===== src/rtl/elastic_buffer_if.sv =====
`default_nettype none
// ============================================================================
//  Module      : elastic_buffer_if
//  Description : Valid/ready handshake bundle plus occupancy status for the
//                elastic buffer. The slave modport is the buffer side and the
//                master modport is the surrounding environment.
//  Revision    : 1.0 - initial release
// ============================================================================
interface elastic_buffer_if #(
    parameter int DATA_WIDTH = 8,
    parameter int DEPTH      = 4
);
    localparam int c_CNT_W = $clog2(DEPTH + 1);

    logic                  in_valid_i;
    logic                  in_ready_o;
    logic [DATA_WIDTH-1:0] in_data_i;
    logic                  out_valid_o;
    logic                  out_ready_i;
    logic [DATA_WIDTH-1:0] out_data_o;
    logic [c_CNT_W-1:0]    count_o;
    logic                  almost_full_o;

    modport slave (
        input  in_valid_i,
        input  in_data_i,
        input  out_ready_i,
        output in_ready_o,
        output out_valid_o,
        output out_data_o,
        output count_o,
        output almost_full_o
    );

    modport master (
        output in_valid_i,
        output in_data_i,
        output out_ready_i,
        input  in_ready_o,
        input  out_valid_o,
        input  out_data_o,
        input  count_o,
        input  almost_full_o
    );
endinterface
`default_nettype wire


===== src/rtl/elastic_buffer.sv =====
`default_nettype none
// ============================================================================
//  Module      : elastic_buffer
//  Description : DEPTH-entry elastic buffer between two valid/ready stages.
//                in_ready, out_valid, out_data, count and almost_full are all
//                flop-driven, so the ready path is broken.
//                Optional feature macro: ELASTIC_BUFFER_CUT_THROUGH_EN
//                (zero-latency bypass when the buffer is empty).
//  Revision    : 1.0 - initial release
// ============================================================================
module elastic_buffer #(
    parameter int DATA_WIDTH   = 8,
    parameter int DEPTH        = 4,
    parameter int AFULL_THRESH = 3
) (
    input  logic              clk,
    input  logic              rst,
    elastic_buffer_if.slave   bus
);
    localparam int c_CNT_W = $clog2(DEPTH + 1);
    localparam int c_PTR_W = (DEPTH > 1) ? $clog2(DEPTH) : 1;
    localparam logic [c_CNT_W-1:0] c_DEPTH = c_CNT_W'(DEPTH);
    localparam logic [c_CNT_W-1:0] c_AFULL = c_CNT_W'(AFULL_THRESH);
    localparam logic [c_PTR_W-1:0] c_LAST  = c_PTR_W'(DEPTH - 1);

    // Storage (never reset) and control state
    logic [DATA_WIDTH-1:0] r_mem [DEPTH];
    logic [c_PTR_W-1:0]    r_wr_ptr;
    logic [c_PTR_W-1:0]    r_rd_ptr;
    logic [c_CNT_W-1:0]    r_count;
    logic                  r_in_ready;
    logic                  r_out_valid;
    logic [DATA_WIDTH-1:0] r_out_data;
    logic                  r_afull;

    logic                  w_push;
    logic                  w_pop;
    logic                  w_bypass;
    logic                  w_store;
    logic                  w_take;
    logic                  w_out_valid;
    logic [DATA_WIDTH-1:0] w_out_data;
    logic [c_PTR_W-1:0]    w_wr_ptr_nxt;
    logic [c_PTR_W-1:0]    w_rd_ptr_nxt;
    logic [c_CNT_W-1:0]    w_count_nxt;
    logic [DATA_WIDTH-1:0] w_head_nxt;

    // Handshakes, output muxing and the next control state
    always_comb begin
        w_push       = bus.in_valid_i & r_in_ready;
`ifdef ELASTIC_BUFFER_CUT_THROUGH_EN
        // With nothing stored, the incoming beat is presented directly.
        w_out_valid  = r_out_valid | ((r_count == '0) & bus.in_valid_i);
        w_out_data   = r_out_valid ? r_out_data
                     : (bus.in_valid_i ? bus.in_data_i : '0);
        w_bypass     = (r_count == '0) & w_push & bus.out_ready_i;
`else
        w_out_valid  = r_out_valid;
        w_out_data   = r_out_data;
        w_bypass     = 1'b0;
`endif
        w_pop        = w_out_valid & bus.out_ready_i;
        // A bypassed beat neither enters nor leaves storage.
        w_store      = w_push & ~w_bypass;
        w_take       = w_pop & ~w_bypass;

        w_wr_ptr_nxt = r_wr_ptr;
        if (w_store) begin
            w_wr_ptr_nxt = (r_wr_ptr == c_LAST) ? '0 : r_wr_ptr + 1'b1;
        end
        w_rd_ptr_nxt = r_rd_ptr;
        if (w_take) begin
            w_rd_ptr_nxt = (r_rd_ptr == c_LAST) ? '0 : r_rd_ptr + 1'b1;
        end

        w_count_nxt = r_count;
        case ({w_store, w_take})
            2'b10:   w_count_nxt = r_count + 1'b1;
            2'b01:   w_count_nxt = r_count - 1'b1;
            default: w_count_nxt = r_count;
        endcase

        // The next head is the beat being written now only when it lands
        // exactly at the next read position (buffer empty after this cycle's
        // pop); otherwise it is already in storage.
        w_head_nxt = '0;
        if (w_count_nxt != '0) begin
            if (w_store && (r_wr_ptr == w_rd_ptr_nxt)) begin
                w_head_nxt = bus.in_data_i;
            end else begin
                w_head_nxt = r_mem[w_rd_ptr_nxt];
            end
        end
    end

    // Storage write on an accepted, non-bypassed beat
    always_ff @(posedge clk) begin
        if (w_store) begin
            r_mem[r_wr_ptr] <= bus.in_data_i;
        end
    end

    // Control state and registered outputs; reset overrides any handshake
    always_ff @(posedge clk) begin
        if (rst) begin
            r_wr_ptr    <= '0;
            r_rd_ptr    <= '0;
            r_count     <= '0;
            r_in_ready  <= 1'b1;
            r_out_valid <= 1'b0;
            r_out_data  <= '0;
            r_afull     <= 1'b0;
        end else begin
            r_wr_ptr    <= w_wr_ptr_nxt;
            r_rd_ptr    <= w_rd_ptr_nxt;
            r_count     <= w_count_nxt;
            r_in_ready  <= (w_count_nxt < c_DEPTH);
            r_out_valid <= (w_count_nxt != '0);
            r_out_data  <= w_head_nxt;
            r_afull     <= (w_count_nxt >= c_AFULL);
        end
    end

    assign bus.in_ready_o    = r_in_ready;
    assign bus.out_valid_o   = w_out_valid;
    assign bus.out_data_o    = w_out_data;
    assign bus.count_o       = r_count;
    assign bus.almost_full_o = r_afull;

endmodule
`default_nettype wire


===== src/flat_wrapper.sv =====
// flat-port wrapper written by rule: the top's interface ports become plain ports
module elastic_buffer_flat 
#(
    parameter int DATA_WIDTH   = 8,
    parameter int DEPTH        = 4,
    parameter int AFULL_THRESH = 3
)
  (clk, rst, bus_in_valid_i, bus_in_data_i, bus_out_ready_i, bus_in_ready_o, bus_out_valid_o, bus_out_data_o, bus_count_o, bus_almost_full_o);
  elastic_buffer_if #(.DATA_WIDTH(DATA_WIDTH), .DEPTH(DEPTH)) bus_i ();
  input  logic clk;
  input  logic rst;
  input wire logic [$bits(bus_i.in_valid_i)-1:0] bus_in_valid_i;
  input wire logic [$bits(bus_i.in_data_i)-1:0] bus_in_data_i;
  input wire logic [$bits(bus_i.out_ready_i)-1:0] bus_out_ready_i;
  output wire logic [$bits(bus_i.in_ready_o)-1:0] bus_in_ready_o;
  output wire logic [$bits(bus_i.out_valid_o)-1:0] bus_out_valid_o;
  output wire logic [$bits(bus_i.out_data_o)-1:0] bus_out_data_o;
  output wire logic [$bits(bus_i.count_o)-1:0] bus_count_o;
  output wire logic [$bits(bus_i.almost_full_o)-1:0] bus_almost_full_o;
  assign bus_i.in_valid_i = bus_in_valid_i;
  assign bus_i.in_data_i = bus_in_data_i;
  assign bus_i.out_ready_i = bus_out_ready_i;
  assign bus_in_ready_o = bus_i.in_ready_o;
  assign bus_out_valid_o = bus_i.out_valid_o;
  assign bus_out_data_o = bus_i.out_data_o;
  assign bus_count_o = bus_i.count_o;
  assign bus_almost_full_o = bus_i.almost_full_o;
  elastic_buffer #(.DATA_WIDTH(DATA_WIDTH), .DEPTH(DEPTH), .AFULL_THRESH(AFULL_THRESH)) u_core (.clk(clk), .rst(rst), .bus(bus_i));
endmodule

===== config.mk =====
export PLATFORM = asap7
export DESIGN_NAME = elastic_buffer_flat
export DESIGN_NICKNAME = d
export VERILOG_FILES = /design/src/rtl/elastic_buffer_if.sv /design/src/rtl/elastic_buffer.sv /design/src/flat_wrapper.sv
export SDC_FILE = /design/constraint.sdc
export NUM_CORES = 1
export LEC_CHECK = 0
export ABC_AREA = 1
export BUFFER_PORTS_ARGS = -buffer_cell BUFx2_ASAP7_75t_R
export CAP_MARGIN = 20
export CORE_MARGIN = 1.2
export CORE_UTILIZATION = 48
export CORNER = WC
export CTS_BUF_LIST = BUFx4_ASAP7_75t_R BUFx8_ASAP7_75t_R BUFx16f_ASAP7_75t_R
export CTS_CLUSTER_DIAMETER = 25
export CTS_CLUSTER_SIZE = 30
export DETAILED_ROUTE_END_ITERATION = 10
export PLACE_DENSITY = 0.72
export RECOVER_POWER = 50
export SYNTH_ARGS = -nofsm -noshare
export SYNTH_HDL_FRONTEND = slang
export SYNTH_SLANG_ARGS = --single-unit

===== constraint.sdc =====
# times in ps, capacitances in fF
create_clock -name clk -period 640 [get_ports clk]
set_input_delay 96 -clock clk [delete_from_list [all_inputs] [get_ports clk]]
set_output_delay 96 -clock clk [all_outputs]
set_load 1 [all_outputs]

==> results of run 1 <==
## registers in the layout, summed over array words and instances, names as in the netlist
name,cells
u_core.bus.almost_full_o,1
u_core.bus.count_o,3
u_core.bus.in_ready_o,1
u_core.bus.out_data_o,8
u_core.bus.out_valid_o,1
u_core.r_mem,32
u_core.r_rd_ptr,2
u_core.r_wr_ptr,2
## worst min-delay path by stage
stage	start	slack (ps)	to	cells past startpoint
after floorplan	rst	91	u_core.r_rd_ptr[1]$_SDFF_PP0_	1
after global routing	rst	29	u_core.r_rd_ptr[1]$_SDFF_PP0_	2
final	rst	31	u_core.r_rd_ptr[1]$_SDFF_PP0_	2
after CTS	rst	30	u_core.r_rd_ptr[1]$_SDFF_PP0_	2
after detailed placement	u_core.r_mem[1][6]$_DFFE_PP_	106	u_core.r_mem[1][6]$_DFFE_PP_	2
after global placement	u_core.r_mem[1][6]$_DFFE_PP_	107	u_core.r_mem[1][6]$_DFFE_PP_	2
## metal layers
layer	share of wire (%)	track usage (%)	vias to the layer above
M3	45	11.25	96
M2	43	14.35	1187
M6	0	0	0
M5	4.1	2.691	0
M1	-	-	981
M7	0	0	-
M4	7.4	1.689	21
## cell families after synthesis
| kind of cell | share of synthesized area [%] |
|---|---|
| buf+inv | 7.659 |
| compound gates | 18.33 |
| simple gates | 32.58 |
| flops | 39.68 |
| xor+xnor | 1.746 |
## power breakdown
part / total [mW] / switching [mW] / internal, mW / leakage (nW)
registers: 0.135 / 0.0178 / 0.117 / 149
logic: 0.102 / 0.0519 / 0.0499 / 246
clock network: 0.0467 / 0.0230 / 0.0237 / 19.3
total: 0.284 / 0.0927 / 0.191 / 414
## layout make-up
cell class              count  area, um2
multi-input cells         196      19.23
fillers                   394      32.21
clock buffers               7      1.006
flip-flops and latches     50      14.58
well taps                  62      1.808
repair buffers             28      2.041
clock inverters             1    0.05832
inverters                  39      1.837
## critical path: stages (launching register included)
cell,delay (ps)
DFFHQNx1,106
INVx4,21
NAND2x2,21
XOR2x2,111
NAND2x1,32
AOI21x1,94
NAND2x2,57
NAND2x1,36
AOI21x1,18
## placed cells by master (no fill, tap or decap), drive strengths merged
master,instances
NAND3,9
BUF,35
AOI21,12
AO22,1
NAND2,35
AND3,20
OAI21,19
NOR2,59
AO21,33
INV,40
OA21,1
XOR2,4
AND2,3
DFFHQN,50
## per-stage QoR
stage               instance area (um2)  hold slack (ps)  total power [mW]  utilization (%)  setup slack [ps]
detailed placement                39.61            106.2            0.2410            54.44             128.0
global placement                  39.61            106.7            0.2403            54.44             133.4
floorplan                         36.74            91.35            0.2276                -             235.1
global route                      40.56            29.11            0.2942            55.74             110.9
CTS                               40.68            30.20            0.2854            55.90             124.1
finish                            40.56            31.12            0.2838            55.74             133.2
==> results.ini, run 1 <==
[outcome]
outcome=completed

[final_layout]
nNetsFinal=332
area_growth_pct=10.40
diodes=0
layout-drive-gt1-share_pct=16.20
final_cells=383

[critical_path]
cp-end-kind=flip-flop
required_ps=719
critPathMaxFanout=17
crit_type=reg2reg
startpoint_type=flip-flop
regToRegSetupSlack_ps=133
ff2ff_path_depth=8
arrival_ps=586
cp-endpoint=u_core.bus.out_data_o[4]$_SDFF_PP0_
startpoint=u_core.bus.out_valid_o$_SDFF_PP0_
r2r_start=u_core.bus.out_valid_o$_SDFF_PP0_
rr_endpoint=u_core.bus.out_data_o[4]$_SDFF_PP0_

[global_route]
track_usage_pct=6.126
grt_max_degree=18
grt_pass1_vias=2135
grt-ovfl-total=0
grt_pass1_wl_um=972

[floorplan]
dieArea_um2=124.3
die_w_um=11.15
std_cell_rows=31
dieHeight_um=11.15
start_util_pct=50.49
fp.coreArea_um2=72.77
io_pins=26

[drt]
drtAntennaViolNets=0
drt-total-wl_um=591
firstDrtPassIters=4
via_per_inst=5.966
via_count=2285
m4_length_um=44
drc=0
wl_per_cell_um=1.543
wl_m3_um=268
drt-initial-drc-count=45
wirelength_m2_um=253

[sta]
relSlewSlack_pct=29.18
min_period_ps=506.8
rsz0062_at_grt=no
setup_tns_ps=0
fin_skew_ps=4.988
final_hold_viol_count=0
tightest_slew_ps=226.6
final-setup-viol-count=0
slew_viol_final=0
max_clock_freq_mhz=1973
post-route-period-util_pct=79.19

[clocking]
cts_buffers=5
cts-resized-gates=0
clock_latency_ps=84
cts_tree=done
clk_pin_slew_worst_paths_ps=41
cts_max_level=2
clockBufferDepth=2
ctsRootBufferMaster=BUFx4
cts_hold_buf=0
post-cts-setup-buffers=0
clock_sinks=50

[placement]
gp_congestion=0.5692
hpwl_um=431.5
portBuffers=25
dp_cells=375

[yosys]
yosys.cell_count.top_type=NOR2x1
yosys.area.top_type=DFFHQNx1
netlist_area_um2=36.74
seq_area_frac_synth_pct=39.68
synthTopCellsByArea=DFFHQNx1 40%, NOR2x1 14%, AO21x1 7.9%
synthArstFlopShare_pct=0
synth_common_cells=57 x NOR2x1, 50 x DFFHQNx1, 34 x INVx1
avgSynthCellArea_um2=0.1237
synth_top_area_share_pct=39.68
yosys.cell_types.count=20
yosys_most_used_dff=DFFHQNx1
syn_nets=309
synth-seq-cells=50
synth_warnings=1
synthCells=297

[job]
cap_violations=0

[power]
peakVddDrop_v=0.001437
power_density_nw_per_um2=6996
leakage_nw=414.3

[hold_path]
hold_class=in2reg

No activity file was read; power rests on OpenSTA's default activity.
==> run 2, diff against run 1 <==
Clock period 640 ps to 490 ps, I/O delays scaled along.
==> results.ini, run 2 (synthesized netlist as in run 1, its figures left out) <==
[placement]
portBuffers=25  ; unchanged
hpwl_um=454.1  ; +5.2%
gp_congestion=0.5591  ; -1.8%
placed_area_um2=40.28  ; +1.7%

[power]
p_sw_share_pct=32.91  ; +0.26 points
combinationalPowerShare_pct=36.4  ; +0.4 points
p_int_mw=0.2482  ; +30%
power_frac_clock_pct=16.0  ; -0.5 points
power_frac_seq_pct=47.6  ; about the same
power_density_nw_per_um2=9001  ; +29%
p_sw_mw=0.1220  ; +32%
peakVddDrop_v=0.002017  ; +40%
leakage_nw=429.4  ; +3.6%

[critical_path]
crit_type=reg2reg
cp_common_cell=AOI21x1
arrival_ps=507  ; -79 ps
slowest_stage=DFFHQNx1
cp-end-kind=flip-flop
critPathMaxFanout=8  ; -9
crit_path_max_incr_delay_ps=107  ; -4 ps
path_cells=NOR2x1 -> NAND2x1 -> AO21x1 -> AOI21x1 -> BUFx2 -> NAND3x1 -> AOI21x1
startpoint_type=flip-flop
required_ps=550  ; -169 ps

[outcome]
outcome=completed

[final_layout]
top_register=u_core.r_mem
area_growth_pct=12.06
nNetsFinal=340  ; +2.4%
largest_reg_flops=32  ; unchanged
layout-drive-gt1-share_pct=18.24  ; +2.0 points
final_cell_area_um2=41.17  ; +1.5%
final_cell_mix=59 x NOR2x1, 50 x DFFHQNx1, 34 x INVx1, 34 x BUFx2, 33 x AO21x1
diodes=0  ; unchanged
final_common_cell=NOR2x1

[sta]
rsz0062_at_grt=no
slew_viol_final=0  ; unchanged
tightest_slew_ps=171.5  ; -55.10 ps
max_clock_freq_mhz=2238  ; +13%
relSlewSlack_pct=46.39  ; +17 points
final-setup-viol-count=0  ; unchanged
min_period_ps=446.8  ; -59.94 ps
setup_tns_ps=0  ; unchanged
final_hold_viol_count=0  ; unchanged
post-route-period-util_pct=91.19  ; +12 points
fin_skew_ps=7.248  ; +2.260 ps

[clocking]
cts_hold_buf=0  ; unchanged
post-cts-setup-buffers=0  ; unchanged
clock_latency_ps=85  ; +2 ps
clk_pin_slew_worst_paths_ps=40  ; -2 ps
clockBufferDepth=2  ; unchanged
cts_max_level=2  ; unchanged
clock_sinks=50  ; unchanged
ctsRootBufferMaster=BUFx4
cts-resized-gates=0  ; unchanged
cts_tree=done
cts_buffers=5  ; unchanged

[drt]
via_count=2310  ; +1.1%
drtAntennaViolNets=0  ; unchanged
wl_per_cell_um=1.570  ; +1.8%
drt-initial-drc-count=30  ; -33%
firstDrtPassIters=2  ; -2
via_per_inst=5.908  ; -0.97%
drc=0  ; unchanged
drt-total-wl_um=614  ; +3.9%

[global_route]
grt-ovfl-total=0  ; unchanged
grt_pass1_vias=2200  ; +3.0%
grt_max_degree=18  ; unchanged
grt_pass1_wl_um=1023  ; +5.2%
track_usage_pct=6.404  ; +0.28 points

[floorplan]
die_w_um=11.15  ; unchanged
io_pins=26  ; unchanged
start_util_pct=50.49  ; unchanged
fp.coreArea_um2=72.77  ; unchanged
dieHeight_um=11.15  ; unchanged
std_cell_rows=31  ; unchanged
dieArea_um2=124.3  ; unchanged

[job]
cap_violations=0  ; unchanged

[hold_path]
hold_class=in2reg

==> run 2: worst paths after layout <==
kind / from / endpoint / slack [ps] / cells after the start
worst max register to register: u_core.bus.out_valid_o$_SDFF_PP0_ / u_core.bus.out_data_o[7]$_SDFF_PP0_ / 43 / 7
worst min register to register: u_core.r_mem[1][1]$_DFFE_PP_ / u_core.r_mem[1][1]$_DFFE_PP_ / 106 / 2
worst max-delay path: u_core.bus.out_valid_o$_SDFF_PP0_ / u_core.bus.out_data_o[7]$_SDFF_PP0_ / 43 / 7
worst min-delay path: rst / u_core.r_rd_ptr[1]$_SDFF_PP0_ / 9 / 2
==> run 2: critical path, delay by kind of cell, from the launching register on <==
family                 cells  cell delay (ps)
AOI/OAI and AO/OA          3               99
buffers and inverters      1               69
DFF                        1              107
and+or+nand+nor            3              145
==> run 2: metrics by stage <==
step | total power [mW] | worst slack [ps] | hold WS, ps | cells | utilization (%)
2_1_floorplan | 0.2971 | 85.13 | 68.85 | 297 | -
3_3_place_gp | 0.3156 | 63.04 | 104.4 | 383 | 55.36
3_5_place_dp | 0.3168 | 58.56 | 103.6 | 383 | 55.36
4_1_cts | 0.3734 | 58.06 | 8.312 | 391 | 56.74
5_1_grt | 0.3851 | 25.59 | 7.540 | 391 | 56.58
6_report | 0.3706 | 43.15 | 9.130 | 391 | 56.58
==> run 2: power by group through the flow <==
stage,Combinational [mW],Sequential (mW),Clock (mW)
2_1_floorplan,0.119,0.178,0
3_3_place_gp,0.134,0.181,0
3_5_place_dp,0.136,0.181,0
4_1_cts,0.136,0.177,0.0602
5_1_grt,0.144,0.178,0.0628
6_report,0.135,0.176,0.0592
==> run 2: layout make-up <==
type                       count  area (um2)
clock buffer                   7      0.9331
clock inverter                 1     0.07290
fill                         402       31.59
inverter                      39       1.837
multi-input combinational    196       19.23
sequential                    50       14.58
tap                           62       1.808
timing repair buffer          36       2.712
==> run 2: metal layers <==
layer | GRT usage (%) | vias up | share of wire [%] | wire length, um
M1 | - | 997 | - | -
M2 | 15.33 | 1211 | 44 | 270
M3 | 12.02 | 81 | 45 | 277
M4 | 1.754 | 21 | 7.3 | 45
M5 | 2.085 | 0 | 3.3 | 20
M6 | 0 | 0 | 0 | 0
M7 | 0 | - | 0 | 0
==> run 3, diff against run 2 <==
Settings changed: BUFFER_PORTS_ARGS -buffer_cell BUFx2_ASAP7_75t_R to not set, DONT_BUFFER_PORTS set to 1, PLACE_DENSITY 0.72 to 0.69.
==> results.ini, run 3 (synthesized netlist as in run 1, its figures left out) <==
[clocking]
clk_pin_slew_worst_paths_ps=39  ; about the same
clockBufferDepth=2  ; unchanged
post-cts-setup-buffers=0  ; unchanged
ctsRootBufferMaster=BUFx4
cts_buffers=5  ; unchanged
cts-resized-gates=0  ; unchanged
clock_sinks=50  ; unchanged
clock_latency_ps=83  ; -2 ps
cts_tree=done
cts_max_level=2  ; unchanged

[job]
cap_violations=0  ; unchanged

[critical_path]
crit_type=reg2reg
regToRegSetupSlack_ps=40  ; -3 ps
arrival_ps=507  ; about the same
cp-end-kind=flip-flop
required_ps=546  ; -4 ps
critPathMaxFanout=9  ; +1
startpoint_type=flip-flop
r2r_start=u_core.bus.out_valid_o$_SDFF_PP0_
ff2ff_path_depth=7  ; unchanged
rr_endpoint=u_core.bus.out_data_o[7]$_SDFF_PP0_

[sta]
setup_tns_ps=0  ; unchanged
tightest_slew_ps=176.8  ; +5.228 ps
rsz0062_at_grt=no
post-route-period-util_pct=91.90  ; +0.71 points
min_period_ps=450.3  ; +3.468 ps
fin_skew_ps=5.815  ; -1.433 ps
final-setup-viol-count=0  ; unchanged
max_clock_freq_mhz=2221  ; -0.77%
relSlewSlack_pct=44.76  ; -1.6 points
final_hold_viol_count=0  ; unchanged
slew_viol_final=0  ; unchanged

[hold_path]
whs_endpoint=u_core.bus.out_data_o[5]$_SDFF_PP0_
hold_class=in2reg
hp-start=bus_in_data_i[5]
holdPathStages=2  ; unchanged

[power]
peakVddDrop_v=0.001889  ; -6.3%
power_frac_seq_pct=49.8  ; +2.2 points
p_sw_share_pct=33.45  ; +0.54 points
p_int_mw=0.2355  ; -5.1%
power_frac_clock_pct=13.9  ; -2.1 points
combinationalPowerShare_pct=36.2  ; -0.2 points
p_sw_mw=0.1186  ; -2.8%
total_power_mw=0.3544  ; -4.4%
leakage_nw=398.3  ; -7.2%
power_density_nw_per_um2=8928  ; -0.81%

[final_layout]
final_common_cell=NOR2x1
final_cell_mix=59 x NOR2x1, 50 x DFFHQNx1, 35 x INVx1
top_register=u_core.r_mem
nNetsFinal=324  ; -4.7%
largest_reg_flops=32  ; unchanged
diodes=0  ; unchanged
layout-drive-gt1-share_pct=13.46  ; -4.8 points
area_growth_pct=8.054

[drt]
drt-total-wl_um=622  ; +1.3%
drc=0  ; unchanged
via_per_inst=6.045  ; +2.3%
wl_per_cell_um=1.663  ; +5.9%
drtAntennaViolNets=0  ; unchanged
via_count=2261  ; -2.1%
drt-initial-drc-count=61  ; +100%
firstDrtPassIters=3  ; +1

[floorplan]
io_pins=26  ; unchanged
start_util_pct=50.49  ; unchanged
die_w_um=11.15  ; unchanged
fp.coreArea_um2=72.77  ; unchanged
dieArea_um2=124.3  ; unchanged
std_cell_rows=31  ; unchanged
dieHeight_um=11.15  ; unchanged

[global_route]
grt-ovfl-total=0  ; unchanged
track_usage_pct=6.266  ; -0.14 points
grt_pass1_vias=2135  ; -3.0%
grt_pass1_wl_um=994  ; -2.8%
grt_max_degree=18  ; unchanged

[placement]
portBuffers=0  ; -100%
hpwl_um=446.8  ; -1.6%
gp_congestion=0.5786  ; +3.5%

[outcome]
outcome=completed

==> run 3: stage by stage <==
step / setup slack (ps) / utilization, % / hold WS (ps) / std cells / instance area, um2
2_1_floorplan: 85.13 / - / 68.85 / 297 / 36.74
3_3_place_gp: 68.65 / 52.82 / 70.69 / 358 / 38.43
3_5_place_dp: 64.38 / 52.82 / 70.38 / 358 / 38.43
4_1_cts: 55.53 / 54.76 / 2.004 / 374 / 39.85
5_1_grt: 25.68 / 54.56 / 0.6067 / 374 / 39.70
6_report: 39.68 / 54.56 / 3.141 / 374 / 39.70
==> run 3: area by class of cell <==
cell class,count,area [um2]
timing repair buffer,20,1.502
inverter,39,1.823
tap,62,1.808
sequential,50,14.58
fill,407,33.07
multi-input combinational,196,19.23
clock inverter,1,0.07290
clock buffer,6,0.6853
==> run 3: layer usage <==
metal / wire (um) / GRT usage (%) / part of all wire (%) / up-vias
M4: 49 / 1.949 / 7.9 / 16
M3: 286 / 12.10 / 46 / 91
M1: - / - / - / 964
M6: 0 / 0 / 0 / 0
M7: 0 / 0 / 0 / -
M5: 16 / 1.446 / 2.6 / 0
M2: 270 / 14.91 / 43 / 1190
==> run 3: timing repair <==
item,4_1_cts,5_1_grt
endpoints found under the setup margin,0,0
hold buffers,9,0
endpoints found under the hold margin,34,0
==> run 3: worst max path at each step <==
stage                                           start                                  end  slack, ps  cells past startpoint
floorplan           u_core.bus.out_valid_o$_SDFF_PP0_  u_core.bus.out_data_o[0]$_SDFF_PP0_         85                      9
global placement     u_core.bus.in_ready_o$_SDFF_PP1_  u_core.bus.out_data_o[7]$_SDFF_PP0_         69                      8
detailed placement   u_core.bus.in_ready_o$_SDFF_PP1_  u_core.bus.out_data_o[7]$_SDFF_PP0_         64                      8
CTS                  u_core.bus.in_ready_o$_SDFF_PP1_  u_core.bus.out_data_o[3]$_SDFF_PP0_         56                      8
global route        u_core.bus.out_valid_o$_SDFF_PP0_  u_core.bus.out_data_o[7]$_SDFF_PP0_         26                      7
finish              u_core.bus.out_valid_o$_SDFF_PP0_  u_core.bus.out_data_o[7]$_SDFF_PP0_         40                      7
==> run 3: critical path: stages, from the launching register on <==
cell	delay, ps
DFFHQNx1	105
NOR2x1	58
NOR2x1	50
NAND2x1	29
NAND2x1	17
XOR2x2	57
OAI21x1	63
AOI21x1	43
==> run 3: power by group through the flow <==
| stage | combinational (mW) | sequential [mW] | clock, mW |
|---|---|---|---|
| after global placement | 0.126 | 0.181 | 0 |
| after floorplan | 0.119 | 0.178 | 0 |
| after CTS | 0.129 | 0.177 | 0.0502 |
| after global routing | 0.136 | 0.179 | 0.0528 |
| after detailed placement | 0.127 | 0.181 | 0 |
| final | 0.128 | 0.177 | 0.0494 |
